===== src/rtl/timebin_pkg.sv =====
// -----------------------------------------------------------------------------
// timebin_pkg
// Shared definitions for the time-bin capture block: count width, sequencer
// state encoding, FIFO entry layout and the bin-index width helper.
// No ports.
// -----------------------------------------------------------------------------
package timebin_pkg;

    localparam int unsigned COUNT_W     = 32;
    // Widest bin index an entry can carry; the top narrows it to the real width.
    localparam int unsigned BIN_INDEX_W = 16;

    typedef enum logic [2:0] {
        IDLE,
        ARM,
        RUN,
        CAPTURE,
        CLEAR,
        DRAIN
    } state_t;

    typedef struct packed {
        logic [BIN_INDEX_W-1:0] index;
        logic [COUNT_W-1:0]     count;
    } bin_entry_t;

    // Bin index width: $clog2 of the bin count, but never less than one bit.
    function automatic int unsigned idx_width(input int unsigned n);
        return (n > 1) ? $clog2(n) : 1;
    endfunction

endpackage


===== src/rtl/bin_fifo.sv =====
// -----------------------------------------------------------------------------
// bin_fifo
// First-word-fall-through FIFO for captured bins. Pointers carry an extra wrap
// bit so full and empty are told apart without a separate counter.
// Ports:
//   clk, reset    - system clock, synchronous active-high reset (flushes)
//   i_push        - write request; dropped when full unless paired with a pop
//   i_push_data   - entry to write
//   o_full        - all DEPTH slots occupied
//   i_pop         - remove head entry (ignored when empty)
//   o_pop_data    - head entry, valid whenever o_empty is low
//   o_empty       - no entries held
// -----------------------------------------------------------------------------
module bin_fifo #(
    parameter int unsigned DEPTH = 8,
    parameter int unsigned WIDTH = 8
) (
    input  logic             clk,
    input  logic             reset,
    input  logic             i_push,
    input  logic [WIDTH-1:0] i_push_data,
    output logic             o_full,
    input  logic             i_pop,
    output logic [WIDTH-1:0] o_pop_data,
    output logic             o_empty
);

    localparam int unsigned AW = $clog2(DEPTH);

    logic [WIDTH-1:0] r_mem [DEPTH];
    logic [AW:0]      r_wr_ptr;
    logic [AW:0]      r_rd_ptr;
    logic             w_do_push;
    logic             w_do_pop;

    assign o_empty = (r_wr_ptr == r_rd_ptr);
    assign o_full  = (r_wr_ptr[AW] != r_rd_ptr[AW]) &&
                     (r_wr_ptr[AW-1:0] == r_rd_ptr[AW-1:0]);

    assign w_do_pop  = i_pop && !o_empty;
    // When full, a same-cycle pop frees exactly the slot the push writes into.
    assign w_do_push = i_push && (!o_full || w_do_pop);

    always_ff @(posedge clk) begin
        if (w_do_push) begin
            r_mem[r_wr_ptr[AW-1:0]] <= i_push_data;
        end
    end

    always_ff @(posedge clk) begin
        if (reset) begin
            r_wr_ptr <= '0;
            r_rd_ptr <= '0;
        end else begin
            if (w_do_push) begin
                r_wr_ptr <= r_wr_ptr + 1'b1;
            end
            if (w_do_pop) begin
                r_rd_ptr <= r_rd_ptr + 1'b1;
            end
        end
    end

    assign o_pop_data = r_mem[r_rd_ptr[AW-1:0]];

endmodule


===== src/rtl/timebin_capture.sv =====
// -----------------------------------------------------------------------------
// timebin_capture
// Divides time into fixed bins of BIN_CYCLES RUN clocks, samples the external
// pulse counter at the end of each bin, clears it, and queues {index, count}
// pairs in a FWFT FIFO drained over a valid/ready stream.
// Ports:
//   clk, reset  - system clock, synchronous active-high reset
//   start       - begin an acquisition (sampled only in IDLE)
//   count_in    - running count from the pulse counter
//   count_clr   - clear strobe to the pulse counter (held high during reset)
//   bin_data    - count of head entry
//   bin_index   - bin number of head entry
//   bin_valid   - head entry present
//   bin_ready   - downstream accepts head entry
//   busy        - acquisition in progress (any state but IDLE)
//   done        - one-cycle pulse when the acquisition has fully drained
//   overflow    - sticky: a bin was dropped on a full FIFO
// -----------------------------------------------------------------------------
module timebin_capture
    import timebin_pkg::*;
#(
    parameter int unsigned BIN_CYCLES = 1000,
    parameter int unsigned NUM_BINS   = 16,
    parameter int unsigned DEPTH      = 8
) (
    input  logic                           clk,
    input  logic                           reset,
    input  logic                           start,
    input  logic [COUNT_W-1:0]             count_in,
    output logic                           count_clr,
    output logic [COUNT_W-1:0]             bin_data,
    output logic [idx_width(NUM_BINS)-1:0] bin_index,
    output logic                           bin_valid,
    input  logic                           bin_ready,
    output logic                           busy,
    output logic                           done,
    output logic                           overflow
);

    localparam int unsigned          IDX_W      = idx_width(NUM_BINS);
    localparam int unsigned          TIMER_W    = $clog2(BIN_CYCLES + 1);
    localparam logic [TIMER_W-1:0]   TIMER_LAST = TIMER_W'(BIN_CYCLES - 1);
    localparam logic [IDX_W-1:0]     IDX_LAST   = IDX_W'(NUM_BINS - 1);
    localparam int unsigned          ENTRY_W    = $bits(bin_entry_t);

    state_t             r_state;
    state_t             w_next_state;
    logic [TIMER_W-1:0] r_timer;
    logic [IDX_W-1:0]   r_bin_idx;
    logic               r_overflow;

    logic               w_push;
    logic               w_pop;
    logic               w_full;
    logic               w_empty;
    bin_entry_t         w_push_entry;
    bin_entry_t         w_head;
    logic [ENTRY_W-1:0] w_head_bits;

    // ---------------- sequencer ----------------
    always_ff @(posedge clk) begin
        if (reset) begin
            r_state <= IDLE;
        end else begin
            r_state <= w_next_state;
        end
    end

    always_comb begin
        w_next_state = r_state;
        count_clr    = reset;
        w_push       = 1'b0;
        done         = 1'b0;
        busy         = (r_state != IDLE);
        case (r_state)
            IDLE: begin
                if (start) begin
                    w_next_state = ARM;
                end
            end
            ARM: begin
                count_clr    = 1'b1;
                w_next_state = RUN;
            end
            RUN: begin
                if (r_timer == TIMER_LAST) begin
                    w_next_state = CAPTURE;
                end
            end
            CAPTURE: begin
                w_push       = !reset;
                w_next_state = CLEAR;
            end
            CLEAR: begin
                count_clr    = 1'b1;
                w_next_state = (r_bin_idx == IDX_LAST) ? DRAIN : RUN;
            end
            DRAIN: begin
                if (w_empty) begin
                    // Suppressed under reset so an aborted run never reports done.
                    done         = !reset;
                    w_next_state = IDLE;
                end
            end
            default: begin
                w_next_state = IDLE;
            end
        endcase
    end

    // ---------------- bin timer, index, overflow ----------------
    always_ff @(posedge clk) begin
        if (reset) begin
            r_timer    <= '0;
            r_bin_idx  <= '0;
            r_overflow <= 1'b0;
        end else begin
            case (r_state)
                ARM: begin
                    r_timer    <= '0;
                    r_bin_idx  <= '0;
                    r_overflow <= 1'b0;
                end
                RUN: begin
                    r_timer <= r_timer + 1'b1;
                end
                CAPTURE: begin
                    if (w_push && w_full && !w_pop) begin
                        r_overflow <= 1'b1;
                    end
                end
                CLEAR: begin
                    r_timer <= '0;
                    if (r_bin_idx != IDX_LAST) begin
                        r_bin_idx <= r_bin_idx + 1'b1;
                    end
                end
                default: begin
                end
            endcase
        end
    end

    // ---------------- entry queue ----------------
    // count_in is written straight into the FIFO slot, which is the capture register.
    always_comb begin
        w_push_entry       = '0;
        w_push_entry.index = BIN_INDEX_W'(r_bin_idx);
        w_push_entry.count = count_in;
    end

    assign w_pop = !w_empty && bin_ready;

    bin_fifo #(
        .DEPTH (DEPTH),
        .WIDTH (ENTRY_W)
    ) u_bin_fifo (
        .clk         (clk),
        .reset       (reset),
        .i_push      (w_push),
        .i_push_data (w_push_entry),
        .o_full      (w_full),
        .i_pop       (w_pop),
        .o_pop_data  (w_head_bits),
        .o_empty     (w_empty)
    );

    assign w_head    = bin_entry_t'(w_head_bits);
    assign bin_valid = !w_empty;
    assign bin_data  = w_head.count;
    assign bin_index = IDX_W'(w_head.index);
    assign overflow  = r_overflow;

endmodule


===== config.mk =====
export PLATFORM = ihp-sg13g2
export DESIGN_NAME = timebin_capture
export DESIGN_NICKNAME = d
export VERILOG_FILES = /design/src/rtl/timebin_pkg.sv /design/src/rtl/bin_fifo.sv /design/src/rtl/timebin_capture.sv
export SDC_FILE = /design/constraint.sdc
export NUM_CORES = 1
export LEC_CHECK = 0
export ABC_AREA = 1
export BUFFER_PORTS_ARGS = -buffer_cell sg13g2_buf_2
export CORE_MARGIN = 18
export CORE_UTILIZATION = 55
export DETAILED_ROUTE_END_ITERATION = 8
export PLACE_DENSITY = 0.75
export SLEW_MARGIN = 10
export SYNTH_ARGS = -nofsm -noshare
export SYNTH_HDL_FRONTEND = slang
export SYNTH_SLANG_ARGS = --single-unit

===== constraint.sdc =====
create_clock -name clk -period 1.6 [get_ports clk]
set_input_delay 0.08 -clock clk [delete_from_list [all_inputs] [get_ports clk]]
set_output_delay 0.08 -clock clk [all_outputs]
set_load 0.01 [all_outputs]

### Word level (Yosys, flattened, before mapping)

Memories as Yosys holds them, arrays and structs flattened. A register that Yosys moved wholly into a read port is not among the register bits.
Cells that the tools add are included.
Widths: inputs -> output; s select.

* memories kept: 1
* RAM bits: 288
* bits in read-only memories: 0
* register bits after elaboration: 26
* word-level logic and storage cells: 65
* latch bits: 0
* output and inout bits: 41

* multipliers: 0
* muxes and demuxes: 18
* $add $sub $neg: 4
* eq/ne operators: 16
* bitwise operators: 0
* shift operators: 0
* reductions and logical operators: 20
* magnitude comparators: 0
* divide/modulo/power cells: 0

Memories
* u_bin_fifo.r_mem: words 8, width 36, read ports 1, clocked after Yosys merged registers in 1, wr ports 1, line bin_fifo.sv:30 `logic [WIDTH-1:0] r_mem [DEPTH];`

Operator list (number)
* $pmux 10 s2: 1
* $mux 3: 6
* $pmux 3 s6: 1
* $add 4x1->4 const B: 3
* $add 10x1->10 const B: 1
* $eq 10x10->1 const B: 1
* $ne 2x2->1 const B: 4
* $pmux 4 s2: 1
* $mux 1: 7
* $eq 3x2->1 const B: 2
* $eq 3x3->1 const B: 2
* $logic_and 1x1->1: 6
* $reduce_bool 2->1: 3
* $eq 4x4->1: 1
* $eq 4x4->1 const B: 1
* $logic_not 1->1: 4
* $mux 4: 1
* $ne 4x4->1 const B: 1
* $reduce_and 2->1: 2
* $eq 3x1->1 const B: 1
* $eq 3x3->1: 1
* $logic_not 3->1: 1
* $reduce_and 3->1: 1
* $reduce_bool 3->1: 1
* 5 further kinds: 5

### Longest topological paths before layout

Gate-level depths: netlist of run 1.

* depth after elaboration: 8
* depth in mapped cells: 11
* gate-level depth less buffers: 9

### Hierarchy

Synthesis of run 1 repeated with hierarchy kept, for this count alone.

* cells, all modules: 2309
* area total of the unflattened synthesis: 37864.6 sq um

By module, submodules not included
* bin_fifo: area an instance 36006.8 sq um, cells each 2176, seq. area each 19350.6 sq um, instances 1
* timebin_capture: area an instance 1857.8 sq um, cells each 133, seq. area each 881.8 sq um, instances 1

### Worst setup path before layout of run 1

Ideal clock, no wire load.

* kind: reg-to-reg
* from: register r_state[0]
* to: memory u_bin_fifo.r_mem[2][10] (netlist name)
* data arrival time: 991 ps
* data required time: 1482 ps
* library setup time: 118 ps
* stages on the path, launching flop included: 11
* buffers on the path: 2
* slack: 490 ps
* clock period less this slack: 1110 ps
* cell sequence: dfrbpq_1 inv_1 nor3_2 nand2_2 inv_2 nand3_1 nor2b_1 buf_8 buf_8 nand3_1 nand2_1

* longest elaborated chain between the ends: 5

RTL lines
* start: declaration: line timebin_capture.sv:46 `state_t r_state;`
* start signal: assignment: line timebin_capture.sv:65 `r_state <= w_next_state;`
* $eq 3x2->1: line timebin_capture.sv:75 `case (r_state)`
* $mux 1: line timebin_capture.sv:75
* $logic_and 1x1->1: line bin_fifo.sv:42 `assign w_do_push = i_push && (!o_full || w_do_pop);`
* $mux 1: line bin_fifo.sv:45 `if (w_do_push) begin`
* $mux 1 (not written as such): line bin_fifo.sv:46 `r_mem[r_wr_ptr[AW-1:0]] <= i_push_data;`
* end: declaration: line bin_fifo.sv:30

Every way passes these cells.

### Worst setup path in the final report of run 1

* from: register u_bin_fifo.r_rd_ptr[0]
* to: memory u_bin_fifo.r_mem[4][5] (netlist name)

* longest elaborated chain between the ends: 8
* elaborated cells between the ends (all ways): 11

RTL lines
* start: declaration: line bin_fifo.sv:32 `logic [AW:0] r_rd_ptr;`
* start signal: assignment: line bin_fifo.sv:59 `r_rd_ptr <= r_rd_ptr + 1'b1;`
* $eq 4x4->1: line bin_fifo.sv:36 `assign o_empty = (r_wr_ptr == r_rd_ptr);`
* $logic_not 1->1: line bin_fifo.sv:40, timebin_capture.sv:152
* $logic_and 1x1->1: line timebin_capture.sv:152 `assign w_pop = !w_empty && bin_ready;`
* $logic_and 1x1->1: line bin_fifo.sv:40 `assign w_do_pop = i_pop && !o_empty;`
* $logic_or 1x1->1 *: line bin_fifo.sv:42
* $logic_and 1x1->1 *: line bin_fifo.sv:42
* $mux 1 *: line bin_fifo.sv:45
* $mux 1 (not written as such) *: line bin_fifo.sv:46

Every way passes the cells marked *; elsewhere a longest branch is shown, timed or not.

==> results of run 1 <==
==> worst max-delay path by stage <==
stage                           startpoint                      end  slack, ns
global placement                r_state[0]  u_bin_fifo.r_mem[4][12]       0.09
global route                    r_state[0]   u_bin_fifo.r_mem[4][5]      -0.02
floorplan                       r_state[0]  u_bin_fifo.r_mem[2][10]       0.49
CTS                             r_state[0]  u_bin_fifo.r_mem[2][34]     -0.003
detailed placement                register             bin_index[2]      -0.22
finish              u_bin_fifo.r_rd_ptr[0]   u_bin_fifo.r_mem[4][5]       0.08
==> worst min-delay path: stages <==
cell and delay (ns):
buf_2 0.05, nor2_1 0.04, a21oi_1 0.05, a22oi_1 0.06, nor2_1 0.05
==> registers in the layout, indices dropped and copies added, names as in the netlist, named ones only <==
register,flops
u_bin_fifo.r_wr_ptr,4
overflow,1
u_bin_fifo.r_mem,288
u_bin_fifo.r_rd_ptr,4
r_bin_idx,4
r_timer,10
r_state,3
==> kinds of logic (layout without fill, tap and decap cells) <==
logic type                after synthesis  in the layout  synth area share (%)
AOI/OAI and AO/OA                     536            536                  17.1
xor gates and xnor gates                8              8                 0.407
buffers and inverters                 271            526                  9.39
DFF                                   317            317                  54.4
muxes                                  36             36                  2.29
other                                   1            317                0.0254
and+or+nand+nor                       604            604                  16.4
==> what timing repair did <==
action                     4_1_cts  5_1_grt
setup endpoints to repair       36      145
pin swaps                        0        6
hold endpoints to repair        66        0
setup buffers                    2       15
hold buffers                    33        0
gates resized for setup         16       42
==> metal layers <==
layer | global-route usage [%] | wire length (µm)
Metal2 | 25.5 | 29600
Metal3 | 16.1 | 23500
Metal4 | 0.174 | 1750
Metal5 | 0 | 38
==> cell type report <==
type / instances / area, µm² / area share [%]
Clock buffer: 50 / 2050 / 5.93
Multi-Input combinational cell: 1184 / 10300 / 29.9
Tie cell: 317 / 2300 / 6.65
Timing Repair Buffer: 340 / 3590 / 10.4
Inverter: 136 / 766 / 2.21
Sequential cell: 317 / 15500 / 44.9
==> per-stage QoR <==
step | utilization, % | setup WS (ns)
floorplan | - | 0.490
CTS | 66.3 | -0.00295
global route | 67.0 | -0.0180
global placement | 61.1 | 0.0913
detailed placement | 61.2 | -0.225
finish | 67.0 | 0.0842
==> where the power goes <==
group / internal, µW / switching (µW) / total (µW)
logic: 775 / 926 / 1700
clock network: 4080 / 2240 / 6320
registers: 11400 / 167 / 11500
==> cells in the final DEF, fill, tap and decap left out, types with 2 or more instances in the layout <==
master	synthesis	final
buf_16	0	45
buf_4	24	18
xnor2_1	6	6
mux2_1	36	36
xor2_1	2	2
buf_2	16	142
o21ai_1	440	440
a22oi_1	4	4
tiehi	1	317
buf_1	49	127
nand3_1	85	85
a221oi_1	3	3
dlygate4sd3_1	0	33
buf_8	46	25
nor2b_1	7	6
a21oi_1	89	88
nor3_1	17	17
dfrbpq_1	317	316
nor2_2	4	4
inv_2	3	4
nor2_1	89	89
inv_1	133	130
nor3_2	4	4
nand2_1	389	387
nor2b_2	1	2
nand2_2	6	8
==> flow_summary_export.csv, run 1 <==
group,metric,value,unit
setup_path,critical_path.max_stage_delay,0.24,ns
cts,clock_latency,0.30,ns
global_routing,antenna_found_initial,0,
placement,place.gp.congestion,0.484,
power_and_ir_drop,p_per_area,565,mW/mm²
logic_synthesis,synth_cell_types,26,
logic_synthesis,syn-cell-area,0.0285,mm²
setup_path,cp_top_family,"simple AND/OR/NAND/NOR gates",
global_routing,track_usage,10.2,%
setup_path,crit_buf_inv,2,
sta,hold_violations,0,
route,vias,13200,
sta,slew_violations,0,
global_routing,grt_pass1_vias,13200,
route,initialDrtViolationCount,802,
route,ant_nets,0,
sta,fin_setup_tns,0,ns
placement,dp.cells,2248,
global_routing,grt_max_degree,9,
logic_synthesis,synth_area_per_cell,16.1,µm²
logic_synthesis,yosysMostFrequentCell,"o21ai_1",
sta,setup_violations,0,
cells_and_area,fillerInstances,2523,
cells_and_area,finalNetCount,2381,
hold_path,hp-start,"start",
hold_path,min_path_type,"in -> reg",
logic_synthesis,ys_seq_area_share,54.4,%
placement,hpwl,41300,µm
setup_path,reg2regPathDepth,9,
hold_path,hold_path_depth,5,
sta,layout_min_cycle_time,1.52,ns
setup_path,timing.rr.start,"u_bin_fifo.r_rd_ptr[0]",
placement,postPlaceCellArea,0.0316,mm²
cts,htree_levels,3,
logic_synthesis,yosys_register_bits,317,
placement,portBuffers,76,
sta,skew,0.00805,ns
setup_path,worstPathCellList,"xnor2_1 > nand3_1 > nor2b_1 > nor3_2 > nand2_2 > buf_2 > buf_1 > nand2_1 > o21ai_1",
setup_path,cp_data_required_time,1.76,ns
flow_run,maxCapViolCount,0,
route,dr.pass1.iters,5,
cells_and_area,final_cell_count_no_fill,2344,
setup_path,start_kind,"register",
floorplanning,io_pins,77,
sta,relSlewSlack,88.7,%
logic_synthesis,synth_commonest_cells,"o21ai_1, nand2_1, dfrbpq_1",
logic_synthesis,synth_warnings,1,
floorplanning,coreArea,0.0516,mm²
floorplanning,die_w,264,µm
route,drt-total-wl,54900,µm
logic_synthesis,netlist_instances,1773,
sta,worst_pin_slew,0.282,ns
cts,cts_tree,"built",
setup_path,crit_fanout,8,
sta,clock.fmax,660,MHz
cts,clk_pin_slew_worst_paths,0.03,ns
setup_path,timing.rr.end,"u_bin_fifo.r_mem[4][5]",
setup_path,ff2ff_setup_slack,0.08,ns
cells_and_area,syn_to_final_growth,21.2,%
cells_and_area,layout-drive-gt1-share,10.9,%
cts,cts_root_buf,"buf_8",
floorplanning,start_util,55.3,%
sta,whs,0.0931,ns
setup_path,cpMaxStageDelayCell,"dfrbpq_1",
power_and_ir_drop,ir_worst_vdd,19900,µV
logic_synthesis,synthFlopType,"dfrbpq_1",
cells_and_area,design_area,0.0346,mm²
cts,cts_sinks,317,
cts,cts.path.max_buffers,3,
hold_path,holdPathEnd,"r_state[0]",
outcome,status,"finished, final reports clean",
global_routing,grt.overflow.total,0,
logic_synthesis,synthTopCellsByArea,"dfrbpq_1, o21ai_1, nand2_1, buf_8, a21oi_1",
cts,cts_buffers,49,
route,drc_errors,0,
floorplanning,die_area,0.0696,mm²
setup_path,worst_setup_path_end_kind,"register",
floorplanning,taps,0,
sta,min_period_over_period,94.7,%
setup_path,criticalPathCategory,"reg -> reg",
floorplanning,rows,60,
sta,drv_fanout,0,
power_and_ir_drop,leakage,1.27,µW
route,post_drt_wl_per_cell,23.4,µm
logic_synthesis,yosysTopAreaCellShare,54.4,%
setup_path,cp_num_cells,9,
global_routing,grt_first_pass_wirelength,86400,µm
route,drt-vias-per-instance,5.64,
setup_path,arrival,1.68,ns
logic_synthesis,yosys.area.top_type,"dfrbpq_1",
power_and_ir_drop,finalPower,19500,µW
cells_and_area,n_antenna_cell,0,
floorplanning,die_h,264,µm
Power figures use the tool's default switching activity.
==> inputs of run 2 (changes only) <==
--- a/config.mk
+++ b/config.mk
@@ -10,8 +10,10 @@
 export CORE_MARGIN = 18
 export CORE_UTILIZATION = 55
 export DETAILED_ROUTE_END_ITERATION = 8
-export PLACE_DENSITY = 0.75
+export PLACE_DENSITY = 0.74
+export SKIP_LAST_GASP = 1
 export SLEW_MARGIN = 10
 export SYNTH_ARGS = -nofsm -noshare
 export SYNTH_HDL_FRONTEND = slang
+export SYNTH_HIERARCHICAL = 1
 export SYNTH_SLANG_ARGS = --single-unit
==> flow_summary_export.csv, run 2 <==
group,metric,value,unit
floorplanning,die_h,268,µm
setup_path,cp_top_family,"buffers and inverters",
hold_path,min_path_type,"in -> reg",
sta,slew_violations,0,
cts,clk_pin_slew_worst_paths,0.03,ns
floorplanning,taps,0,
cts,cts_sinks,317,
logic_synthesis,synth_warnings,4,
global_routing,grt_first_pass_wirelength,85300,µm
setup_path,criticalPathCategory,"reg -> reg",
route,drt-vias-per-instance,5.65,
cells_and_area,final_cell_mix,"o21ai_1, nand2_1, tiehi",
setup_path,critical_path.max_stage_delay,0.20,ns
power_and_ir_drop,p_per_area,537,mW/mm²
global_routing,grt.overflow.total,0,
setup_path,worstSetupStartpoint,"u_bin_fifo/r_wr_ptr[3]",
cts,clock_latency,0.31,ns
cts,htree_levels,3,
floorplanning,start_util,55.4,%
power_and_ir_drop,ir_worst_vdd,24500,µV
setup_path,worstPathCellList,"xor2_1 > inv_1 > nand2_2 > inv_2 > inv_2 > nand2_2 > inv_2 > inv_2 > nand3_1 > nand2_2 > inv_4 > nand3_1 > buf_8 > buf_8 > buf_8 > o21ai_1",
cts,cts.path.max_buffers,3,
hold_path,hp-start,"bin_ready",
route,drt-total-wl,54700,µm
route,dr.pass1.iters,4,
global_routing,track_usage,9.71,%
sta,skew,0.00790,ns
sta,rsz0062_at_grt,"true",
cells_and_area,layout_commonest_cell,"o21ai_1",
sta,layout_setup_ws,0.0104,ns
placement,pre_cts_slack,-0.0561,ns
setup_path,timing.rr.start,"u_bin_fifo/r_wr_ptr[3]",
setup_path,cp_common_cell,"inv_2",
cells_and_area,final_util,66.2,%
cts,cts_root_buf,"buf_8",
floorplanning,coreArea,0.0535,mm²
cells_and_area,finalNetCount,2403,
cts,cts_tree,"built",
logic_synthesis,netlist_instances,1813,
setup_path,arrival,1.76,ns
sta,hold_violations,0,
setup_path,cp_data_required_time,1.77,ns
outcome,status,"finished, final reports clean",
route,ant_nets,0,
setup_path,ff2ff_setup_slack,0.01,ns
floorplanning,rows,61,
placement,hpwl,40000,µm
global_routing,grt_max_degree,9,
flow_run,maxCapViolCount,0,
power_and_ir_drop,leakage,1.36,µW
sta,min_period_over_period,99.4,%
cells_and_area,largest_register_ffs,288,
sta,worst_pin_slew,0.321,ns
setup_path,crit_buf_inv,9,
route,drc_errors,0,
global_routing,antenna_found_initial,0,
cells_and_area,n_antenna_cell,0,
setup_path,worst_setup_path_end_kind,"register",
setup_path,crit_fanout,6,
route,post_drt_wl_per_cell,23.1,µm
logic_synthesis,synth_area_per_cell,16.3,µm²
sta,setup_violations,0,
placement,place.gp.congestion,0.482,
sta,drv_fanout,0,
route,initialDrtViolationCount,626,
sta,clock.fmax,629,MHz
cells_and_area,layout-drive-gt1-share,12.8,%
global_routing,grt_pass1_vias,13000,
sta,layout_min_cycle_time,1.59,ns
floorplanning,die_area,0.0719,mm²
setup_path,start_kind,"register",
placement,portBuffers,76,
route,vias,13400,
cells_and_area,syn_to_final_growth,19.5,%
floorplanning,die_w,268,µm
floorplanning,io_pins,77,
logic_synthesis,syn-cell-area,0.0296,mm²
sta,relSlewSlack,87.2,%
setup_path,cpMaxStageDelayCell,"dfrbpq_1",
cts,cts_buffers,49,
[run 2: what timing repair did]
item	in CTS	in global routing
setup buffers	5	21
endpoints found under the setup margin	222	311
hold buffers	33	0
gates resized for setup	47	111
endpoints found under the hold margin	65	0
pin swaps	3	10
[run 2: final cells by class]
| type | count | area (µm²) |
|---|---|---|
| Inverter | 141 | 791 |
| Tie cell | 317 | 2300 |
| Timing Repair Buffer | 352 | 4340 |
| Clock buffer | 50 | 2050 |
| Fill cell | 2583 | 18000 |
| Multi-Input combinational cell | 1189 | 10400 |
| Sequential cell | 317 | 15500 |
[run 2: worst reg2reg max path, stage by stage, from the launching register on]
cell and delay [ns]:
dfrbpq_1 0.20, xor2_1 0.14, inv_1 0.07, nand2_2 0.05, inv_2 0.03, inv_2 0.03, nand2_2 0.05, inv_2 0.04
inv_2 0.03, nand3_1 0.06, nand2_2 0.10, inv_4 0.05, nand3_1 0.18, buf_8 0.16, buf_8 0.09, buf_8 0.07
o21ai_1 0.09
[run 2: final timing paths]
path	depth (start not counted)	to
hold reg to reg	2	u_bin_fifo/r_mem[1][33]
setup / recovery	16	u_bin_fifo/r_mem[6][34]
hold / removal	4	overflow
setup reg to reg	16	u_bin_fifo/r_mem[6][34]
[run 2: routing by layer]
metal | wire, µm | track usage [%]
Metal5 | 0 | 0
Metal4 | 1870 | 0.0778
Metal3 | 21900 | 14.3
Metal2 | 30900 | 25.7
[run 2: metrics by stage]
stage | hold slack [ns] | setup TNS [ns] | total power (µW) | area, µm² | instances
after global routing | 0.0195 | -2.95 | 19500 | 35400 | 2366
after CTS | 0.0342 | -0.422 | 19100 | 34600 | 2348
final | 0.0480 | 0 | 19000 | 35400 | 2366
after floorplan | 0.188 | 0 | 12200 | 31900 | 2128
after global placement | 0.270 | -0.130 | 12700 | 31800 | 2259
after detailed placement | 0.274 | -1.44 | 12700 | 31800 | 2260
[run 2: power by group]
| part | total (µW) | internal, µW | switching, µW |
|---|---|---|---|
| combinational | 1330 | 601 | 726 |
| clock | 6340 | 4080 | 2260 |
| sequential | 11300 | 11200 | 124 |
| total | 19000 | 15900 | 3110 |
==> inputs of run 3 (changes only) <==
--- a/config.mk
+++ b/config.mk
@@ -7,10 +7,12 @@
 export LEC_CHECK = 0
 export ABC_AREA = 1
 export BUFFER_PORTS_ARGS = -buffer_cell sg13g2_buf_2
+export CELL_PAD_IN_SITES_DETAIL_PLACEMENT = 2
+export CELL_PAD_IN_SITES_GLOBAL_PLACEMENT = 2
 export CORE_MARGIN = 18
-export CORE_UTILIZATION = 55
+export CORE_UTILIZATION = 43
 export DETAILED_ROUTE_END_ITERATION = 8
-export PLACE_DENSITY = 0.74
+export PLACE_DENSITY = 0.9
 export SKIP_LAST_GASP = 1
 export SLEW_MARGIN = 10
 export SYNTH_ARGS = -nofsm -noshare
==> flow_summary_export.csv, run 3 (synthesis results as in run 2) <==
group,metric,value,unit
outcome,violations,"negative setup slack",
global_routing,antenna_found_initial,1,
cells_and_area,final_cell_mix,"o21ai_1, tiehi, dfrbpq_1",
global_routing,grt_pass1_vias,16500,
route,initialDrtViolationCount,2001,
placement,portBuffers,76,
cts,htree_levels,3,
setup_path,cp_data_required_time,1.78,ns
hold_path,min_path_type,"in -> reg",
setup_path,start_kind,"register",
cts,clock_latency,0.34,ns
floorplanning,die_h,299,µm
power_and_ir_drop,pwr-share-comb,9.1,%
sta,worst_pin_slew,0.428,ns
sta,layout_min_cycle_time,1.93,ns
outcome,status,"finished with violations",
sta,relSlewSlack,82.9,%
sta,hold_violations,0,
sta,slew_violations,0,
route,vias,17600,
power_and_ir_drop,p_int,16000,µW
floorplanning,taps,0,
cts,cts_sinks,317,
power_and_ir_drop,leakage,2.04,µW
cts,clk_pin_slew_worst_paths,0.03,ns
cts,cts_tree,"built",
sta,min_period_over_period,121,%
global_routing,grt.overflow.total,0,
route,dr.pass1.iters,5,
floorplanning,die_w,299,µm
setup_path,arrival,2.11,ns
route,drc_errors,0,
power_and_ir_drop,ir_worst_vdd,18300,µV
sta,clock.fmax,518,MHz
sta,fin_setup_tns,-54.86,ns
floorplanning,io_pins,77,
sta,skew,0.0179,ns
setup_path,reg2regPathDepth,19,
cells_and_area,layout_commonest_cell,"o21ai_1",
global_routing,track_usage,13.6,%
setup_path,criticalPathCategory,"reg -> reg",
cells_and_area,n_antenna_cell,0,
sta,drv_fanout,0,
power_and_ir_drop,p_per_area,491,mW/mm²
sta,setup_violations,302,
setup_path,ff2ff_setup_slack,-0.33,ns
global_routing,grt_first_pass_wirelength,138000,µm
cts,cts_root_buf,"buf_8",
placement,hpwl,52400,µm
power_and_ir_drop,switching_share,20.5,%
setup_path,timing.rr.start,"u_bin_fifo/r_rd_ptr[0]",
floorplanning,coreArea,0.0684,mm²
route,drt-total-wl,120000,µm
cells_and_area,layout-drive-gt1-share,25.9,%
power_and_ir_drop,p_seq_share,56.8,%
cells_and_area,syn_to_final_growth,38.5,%
cells_and_area,finalNetCount,2524,
hold_path,hold_path_depth,5,
hold_path,hp-start,"start",
flow_run,maxCapViolCount,0,
placement,place.gp.congestion,0.464,
cells_and_area,final_util,60.0,%
power_and_ir_drop,p_clk_share,34.1,%
floorplanning,die_area,0.0891,mm²
setup_path,crit_fanout,7,
cells_and_area,largest_register_ffs,288,
cts,cts.path.max_buffers,3,
setup_path,timing.rr.end,"u_bin_fifo/r_mem[0][30]",
global_routing,grt_max_degree,9,
floorplanning,start_util,43.4,%
sta,rsz0062_at_grt,"true",
hold_path,holdPathEnd,"r_state[0]",
floorplanning,rows,69,
route,ant_nets,0,
sta,layout_setup_ws,-0.331,ns
power_and_ir_drop,switching_power,4140,µW
route,post_drt_wl_per_cell,48.3,µm
cts,cts_buffers,49,
route,drt-vias-per-instance,7.09,
setup_path,worst_setup_path_end_kind,"register",
run 3: cell types whose count changed in the layout (fill, tap and decap cells not counted), sizes merged:
| cell | previous run | this run |
|---|---|---|
| buf | 369 | 490 |
run 3: final cells by class:
type | instances | area [µm²]
Multi-Input combinational cell | 1189 | 11300
Sequential cell | 317 | 15500
Fill cell | 3827 | 27300
Inverter | 141 | 809
Clock buffer | 50 | 2050
Tie cell | 317 | 2300
Timing Repair Buffer | 473 | 9040
run 3: worst max path at each step:
stage          depth (start not counted)                 endpoint  slack (ns)                    from
2_1_floorplan                         17  u_bin_fifo/r_mem[6][10]        0.11  u_bin_fifo/r_wr_ptr[1]
3_3_place_gp                          15  u_bin_fifo/r_mem[7][31]       -0.12  u_bin_fifo/r_wr_ptr[3]
3_5_place_dp                          18   u_bin_fifo/r_mem[0][5]       -0.32  u_bin_fifo/r_rd_ptr[0]
4_1_cts                                8             bin_data[24]       -0.05                register
5_1_grt                               18   u_bin_fifo/r_mem[0][9]       -0.43  u_bin_fifo/r_rd_ptr[0]
6_report                              19  u_bin_fifo/r_mem[0][30]       -0.33  u_bin_fifo/r_rd_ptr[0]
run 3: power by group through the flow:
stage	clock, µW	sequential (µW)	combinational [µW]
floorplan	0	11400	816
global placement	0	11400	1310
detailed placement	0	11400	1360
CTS	6540	11400	1490
global route	7060	11500	1960
finish	6860	11400	1830
run 3: what timing repair did:
action                     CTS  global route
hold endpoints to repair    66             0
setup endpoints to repair  326           336
hold buffers                33             0
gates resized for setup    171           475
pin swaps                   15            96
setup buffers               63            91
run 3: per-layer routing:
layer	routed length, µm	global-route usage, %
Metal2	64900	38.6
Metal3	43800	17.1
Metal4	11300	1.25
Metal5	138	0
run 3: metrics by stage:
| stage | std cells | total power, µW | hold WS (ns) | area, µm² | setup WS, ns |
|---|---|---|---|---|---|
| finish | 2487 | 20100 | 0.123 | 41000 | -0.331 |
| global route | 2487 | 20500 | 0.0886 | 41000 | -0.430 |
| CTS | 2416 | 19400 | 0.0548 | 36600 | -0.0481 |
| detailed placement | 2284 | 12800 | 0.263 | 32400 | -0.315 |
| global placement | 2281 | 12700 | 0.248 | 32400 | -0.120 |
| floorplan | 2128 | 12200 | 0.188 | 31900 | 0.111 |
run 3: critical path: stages, from the launching register on:
cell and delay, ns:
dfrbpq_2 0.20, xnor2_1 0.20, nand2_2 0.10, nor2b_2 0.09, nand2_2 0.07, inv_2 0.05
inv_4 0.03, nand2_2 0.05, inv_2 0.05, inv_2 0.04, nand3_1 0.12, nand2_2 0.08
nor2_2 0.06, nand2_2 0.08, buf_8 0.11, buf_16 0.09, buf_1 0.08, buf_1 0.11
nand2_1 0.10, o21ai_1 0.08
